### config.mk
export PLATFORM = asap7
export DESIGN_NAME = load_store_unit
export DESIGN_NICKNAME = d
export VERILOG_FILES = /design/src/rtl/lsu_pkg.sv /design/src/rtl/lsu_addr_gen.sv /design/src/rtl/load_store_unit.sv
export SDC_FILE = /design/constraint.sdc
export NUM_CORES = 1
export LEC_CHECK = 0
export BUFFER_PORTS_ARGS = -buffer_cell BUFx2_ASAP7_75t_R
export CAP_MARGIN = 20
export CELL_PAD_IN_SITES_DETAIL_PLACEMENT = 0
export CELL_PAD_IN_SITES_GLOBAL_PLACEMENT = 1
export CORE_MARGIN = 1
export CORE_UTILIZATION = 35
export CORNER = BC
export DETAILED_ROUTE_END_ITERATION = 6
export PLACE_DENSITY = 0.64
export SKIP_LAST_GASP = 1
export SYNTH_ARGS = -nofsm -noshare
export SYNTH_HDL_FRONTEND = slang
export SYNTH_SLANG_ARGS = --single-unit
### constraint.sdc
# times in ps, capacitances in fF
create_clock -name clock -period 540 [get_ports clock]
set_clock_uncertainty 5 [all_clocks]
set_input_delay 54 -clock clock [delete_from_list [all_inputs] [get_ports clock]]
set_output_delay 54 -clock clock [all_outputs]
set_load 2 [all_outputs]
### src/rtl/lsu_pkg.sv
// Shared types and constants for the load/store unit and its address generator.
package lsu_pkg;
  localparam int unsigned ADDR_W     = 32;
  localparam int unsigned DATA_W     = 32;
  localparam int unsigned IMM_W      = 16;
  localparam int unsigned WORD_BYTES = 4;
  localparam logic [1:0]  ALIGN_MASK = 2'b11;

  typedef enum logic [2:0] {
    IDLE,
    CALC,
    READ,
    WRITE,
    RESP
  } lsu_state_t;
endpackage

### src/rtl/lsu_addr_gen.sv
// Effective-address generator: base plus sign-extended immediate, with word-alignment flag.
module lsu_addr_gen
  import lsu_pkg::*;
(
  input  logic [ADDR_W-1:0] base,
  input  logic [IMM_W-1:0]  offset,
  output logic [ADDR_W-1:0] ea,
  output logic              misaligned
);

  always_comb begin
    ea         = base + {{(ADDR_W-IMM_W){offset[IMM_W-1]}}, offset};
    misaligned = (ea[1:0] & ALIGN_MASK) != 2'b00;
  end

endmodule

### src/rtl/load_store_unit.sv
// Multicycle load/store initiator: one request at a time, drives the data-memory port,
// answers through a valid/ready response.
module load_store_unit
  import lsu_pkg::*;
#(
  parameter int unsigned WAIT_CYCLES = 1
) (
  input  logic              clock,
  input  logic              reset,
  input  logic              req_valid,
  output logic              req_ready,
  input  logic              req_write,
  input  logic [ADDR_W-1:0] base,
  input  logic [IMM_W-1:0]  offset,
  input  logic [DATA_W-1:0] store_data,
  output logic              resp_valid,
  input  logic              resp_ready,
  output logic [DATA_W-1:0] resp_data,
  output logic              resp_error,
  output logic [ADDR_W-1:0] mem_address,
  output logic [DATA_W-1:0] mem_write_data,
  output logic              mem_write,
  output logic              mem_read,
  input  logic [DATA_W-1:0] mem_read_data
);

  lsu_state_t        state, state_next;
  logic              wr_q;
  logic [ADDR_W-1:0] base_q;
  logic [IMM_W-1:0]  offset_q;
  logic [DATA_W-1:0] sdata_q;
  logic [3:0]        cnt;
  logic [ADDR_W-1:0] ea;
  logic              misaligned;

  lsu_addr_gen u_addr_gen (
    .base       (base_q),
    .offset     (offset_q),
    .ea         (ea),
    .misaligned (misaligned)
  );

  always_ff @(posedge clock or posedge reset) begin
    if (reset) begin
      state          <= IDLE;
      wr_q           <= 1'b0;
      base_q         <= '0;
      offset_q       <= '0;
      sdata_q        <= '0;
      cnt            <= '0;
      mem_address    <= '0;
      mem_write_data <= '0;
      resp_data      <= '0;
      resp_error     <= 1'b0;
    end else begin
      state <= state_next;
      case (state)
        IDLE: begin
          if (req_valid) begin
            wr_q     <= req_write;
            base_q   <= base;
            offset_q <= offset;
            sdata_q  <= store_data;
          end
        end
        CALC: begin
          // Address is registered even when misaligned so it stays observable afterwards.
          mem_address <= ea;
          resp_data   <= '0;
          resp_error  <= misaligned;
          if (!misaligned && wr_q)  mem_write_data <= sdata_q;
          if (!misaligned && !wr_q) cnt            <= 4'(WAIT_CYCLES);
        end
        READ: begin
          cnt <= cnt - 4'd1;
          if (cnt == 4'd1) resp_data <= mem_read_data;
        end
        default: ;
      endcase
    end
  end

  always_comb begin
    state_next = state;
    req_ready  = 1'b0;
    resp_valid = 1'b0;
    mem_read   = 1'b0;
    mem_write  = 1'b0;
    case (state)
      IDLE: begin
        req_ready = 1'b1;
        if (req_valid) state_next = CALC;
      end
      CALC: begin
        if (misaligned)  state_next = RESP;
        else if (wr_q)   state_next = WRITE;
        else             state_next = READ;
      end
      READ: begin
        mem_read = 1'b1;
        if (cnt == 4'd1) state_next = RESP;
      end
      WRITE: begin
        mem_write  = 1'b1;
        state_next = RESP;
      end
      RESP: begin
        resp_valid = 1'b1;
        if (resp_ready) state_next = IDLE;
      end
      default: state_next = IDLE;
    endcase
  end

endmodule
==> impl_results.md <==
- Share of the synthesized area in the top cell type: 0.4655
- Area delta synth->final: 25.42%
- Clock-pin slew on the worst setup and hold paths: about 14 ps
- Nets: between 1500 and 2000
- VDD IR-drop max: approximately 4200 uV
- # IOs: between 200 and 250
- Slowest-stage cell, CP: AND3x1
- Starting Density: 0.3550
- Die H: ~23 um
- CTS tree: built
- Drt wl/cell: ~2.1 um
- Outcome: finished clean
- Pins Over Slew Limit: 0
- Worst-skew pair later-pin latency: 67 ps
- Die area: around 520 sq um
- Worst EP arrival: between 400 and 500 ps
- CP Launch Type: flop
- # DRC: 0
- Required time worst endpoint: between 500 and 600 ps
- Max Buffers Root-to-Sink: 2
- Share of cells above drive strength 1: 0.4170
- Final min period: 358.3 ps
- Post-synthesis sequential area ratio: 0.4655
- TritonCTS Buffers: 17
- Max_cap viols: 0
- Hold Worst Slack: roughly 5.7 ps
- Synth warn: 1
- Ys async rst share: 1.000
- Primary FF master, synth: DFFASRHQNx1
- CP max stage delay: between 60 and 70 ps
- Mapped Cells: approximately 1000
- Post-Syn Area: 150.7 sq um
- Core area: between 400 and 500 sq um
- Pwr/cell area: between 15000 and 20000 nW/um^2
- Commonest cells post-synth: 185 x DFFASRHQNx1, 154 x NAND2x1, 150 x OA21x2, 127 x INVx1, 67 x AO21x1
- Post-synth top area cell: DFFASRHQNx1
- Placer Congestion: about 0.55
- GRT overflow: 0
- # diodes: 0
- #FFs+latches synth: approximately 190
- Root buffer cell: BUFx4
- Setup TNS: 0 ps
- CP Max Fanout: 120
- Vias in the first global route: between 10000 and 15000
- I/O Buffers: approximately 220
- Detailed-route via count: between 10000 and 15000
- H-tree depth: 4
- Clock sinks: approximately 190
- Placed Instances: ~1500
- Vias/cell: between 6 and 7
- ANT nets after route: 0
- Layout Cells excl Fill: ~1700
- Top post-synthesis cells by area: DFFASRHQNx1 47%, OA21x2 10%, NAND2x1 8.9%
- Cell Rows: 76
- CP Cell Sequence: AND3x1 -> NAND2x2 -> BUFx24 -> NAND2x1 -> OA21x2
- Pre-antenna DRT Iters: 4
- RSZ-0062 raised after global routing: false
- Tot Pwr: around 3400 uW
- Cell leakage power: a little under 0.1 uW
- Tcrit/Tclk final: 0.6635
- Final setup violating endpoints: 0
- Hold crit path type: in2reg
- First-pass GRT wire length: 5.445 mm
- Syn_area_per_cell: 0.1450 sq um
- CP Capture Type: flop
- GRT Total Usage: 0.08357
- Hold Violations, Final: 0
- Dpl hpwl: approximately 2.6 mm
- Count leader, synth: DFFASRHQNx1
- Post-synth cell types: 48
- Chip width: between 20 and 25 um
- Initial drt markers: roughly 240
- Tightest Pin Transition: ~260 ps
- Largest net degree at the start of global routing: about 120
- Max-Slew Margin vs Limit: 0.1902
- Setup CP Type: reg2reg
- Wirelength, routed: between 3 and 4 mm
- Fmax: approximately 2800 MHz
==> timing repair <==
| action | 4_1_cts | 5_1_grt |
|---|---|---|
| hold buffers | 108 | 4 |
| setup buffers | 0 | 0 |
| hold endpoints to repair | 108 | 4 |
| gates resized for setup | 0 | 0 |
==> power by group <==
part / leakage (uW) / internal (uW) / total [uW] / switching, uW
sequential: 0.0219 / 852 / 1100 / 243
clock: 0.00469 / 228 / 436 / 208
combinational: 0.0708 / 997 / 1910 / 914
==> cells in the final DEF, fill, tap and decap left out, drive strengths merged, types with 18 or more instances in the layout <==
cell type  instances
XOR2              25
NAND2            154
TIEHI            185
AO21              68
OA21             150
BUF              358
OR2               20
AND3              53
AND2              18
INV              135
DFFASRHQN        185
XNOR2             29
NOR2              19
==> flip-flops by register name, summed over array words and instances (netlist names) <==
name and flops:
wr_q 1, mem_write_data 32, state 3, resp_error 1
sdata_q 32, offset_q 16, resp_data 32, cnt 4
base_q 32, mem_address 32
==> layout make-up <==
cell class                 instances  area, sq um
tie                              185        8.092
fill                            2297        235.4
clock buffer                      22        4.199
tap                              152        4.432
timing repair buffer             336        25.00
multi-input combinational        659        69.88
clock inverter                    10        1.589
inverter                         128        5.642
sequential                       185        70.13
==> worst max-delay path, delay by kind of cell (launching register included) <==
family                 cells  cell delay (ps)
AO/OA/AOI/OAI              1               19
flip-flops                 1               55
buffers and inverters      1               43
AND/OR/NAND/NOR            3              152
==> through the flow <==
stage	util	setup slack, ps	cell area [sq um]
2_1_floorplan	-	131.9	158.7
6_report	0.4453	181.7	189.0
3_3_place_gp	0.4121	216.8	174.9
4_1_cts	0.4446	206.1	188.7
5_1_grt	0.4453	181.1	189.0
3_5_place_dp	0.4124	210.6	175.0
==> path summary, 6_finish.rpt <==
check	start	to	slack [ps]	depth (start not counted)
max	state[0]	base_q[12]	182	5
min in group asynchronous	reset	resp_data[2]	13	2
min	mem_read_data[21]	resp_data[21]	6	3
max in group asynchronous	reset	mem_address[9]	393	3
min reg2reg	mem_address[26]	mem_address[26]	42	1
max reg2reg	state[0]	base_q[12]	182	5
==> logic make-up after synthesis <==
| kind of cell | synth area share |
|---|---|
| AOI/OAI and AO/OA | 0.2074 |
| and+or+nand+nor | 0.1898 |
| other | 0.0002903 |
| buffers and inverters | 0.07132 |
| adders and majority gates | 0.007451 |
| xor gates and xnor gates | 0.05835 |
| DFF | 0.4655 |
==> per-layer routing <==
metal,wire (um),global-route usage
M7,0,0
M6,0,0
M5,130,0.02374
M4,289,0.02968
M3,1656,0.1582
M2,1459,0.2002
(Power assumes the default switching activity.)
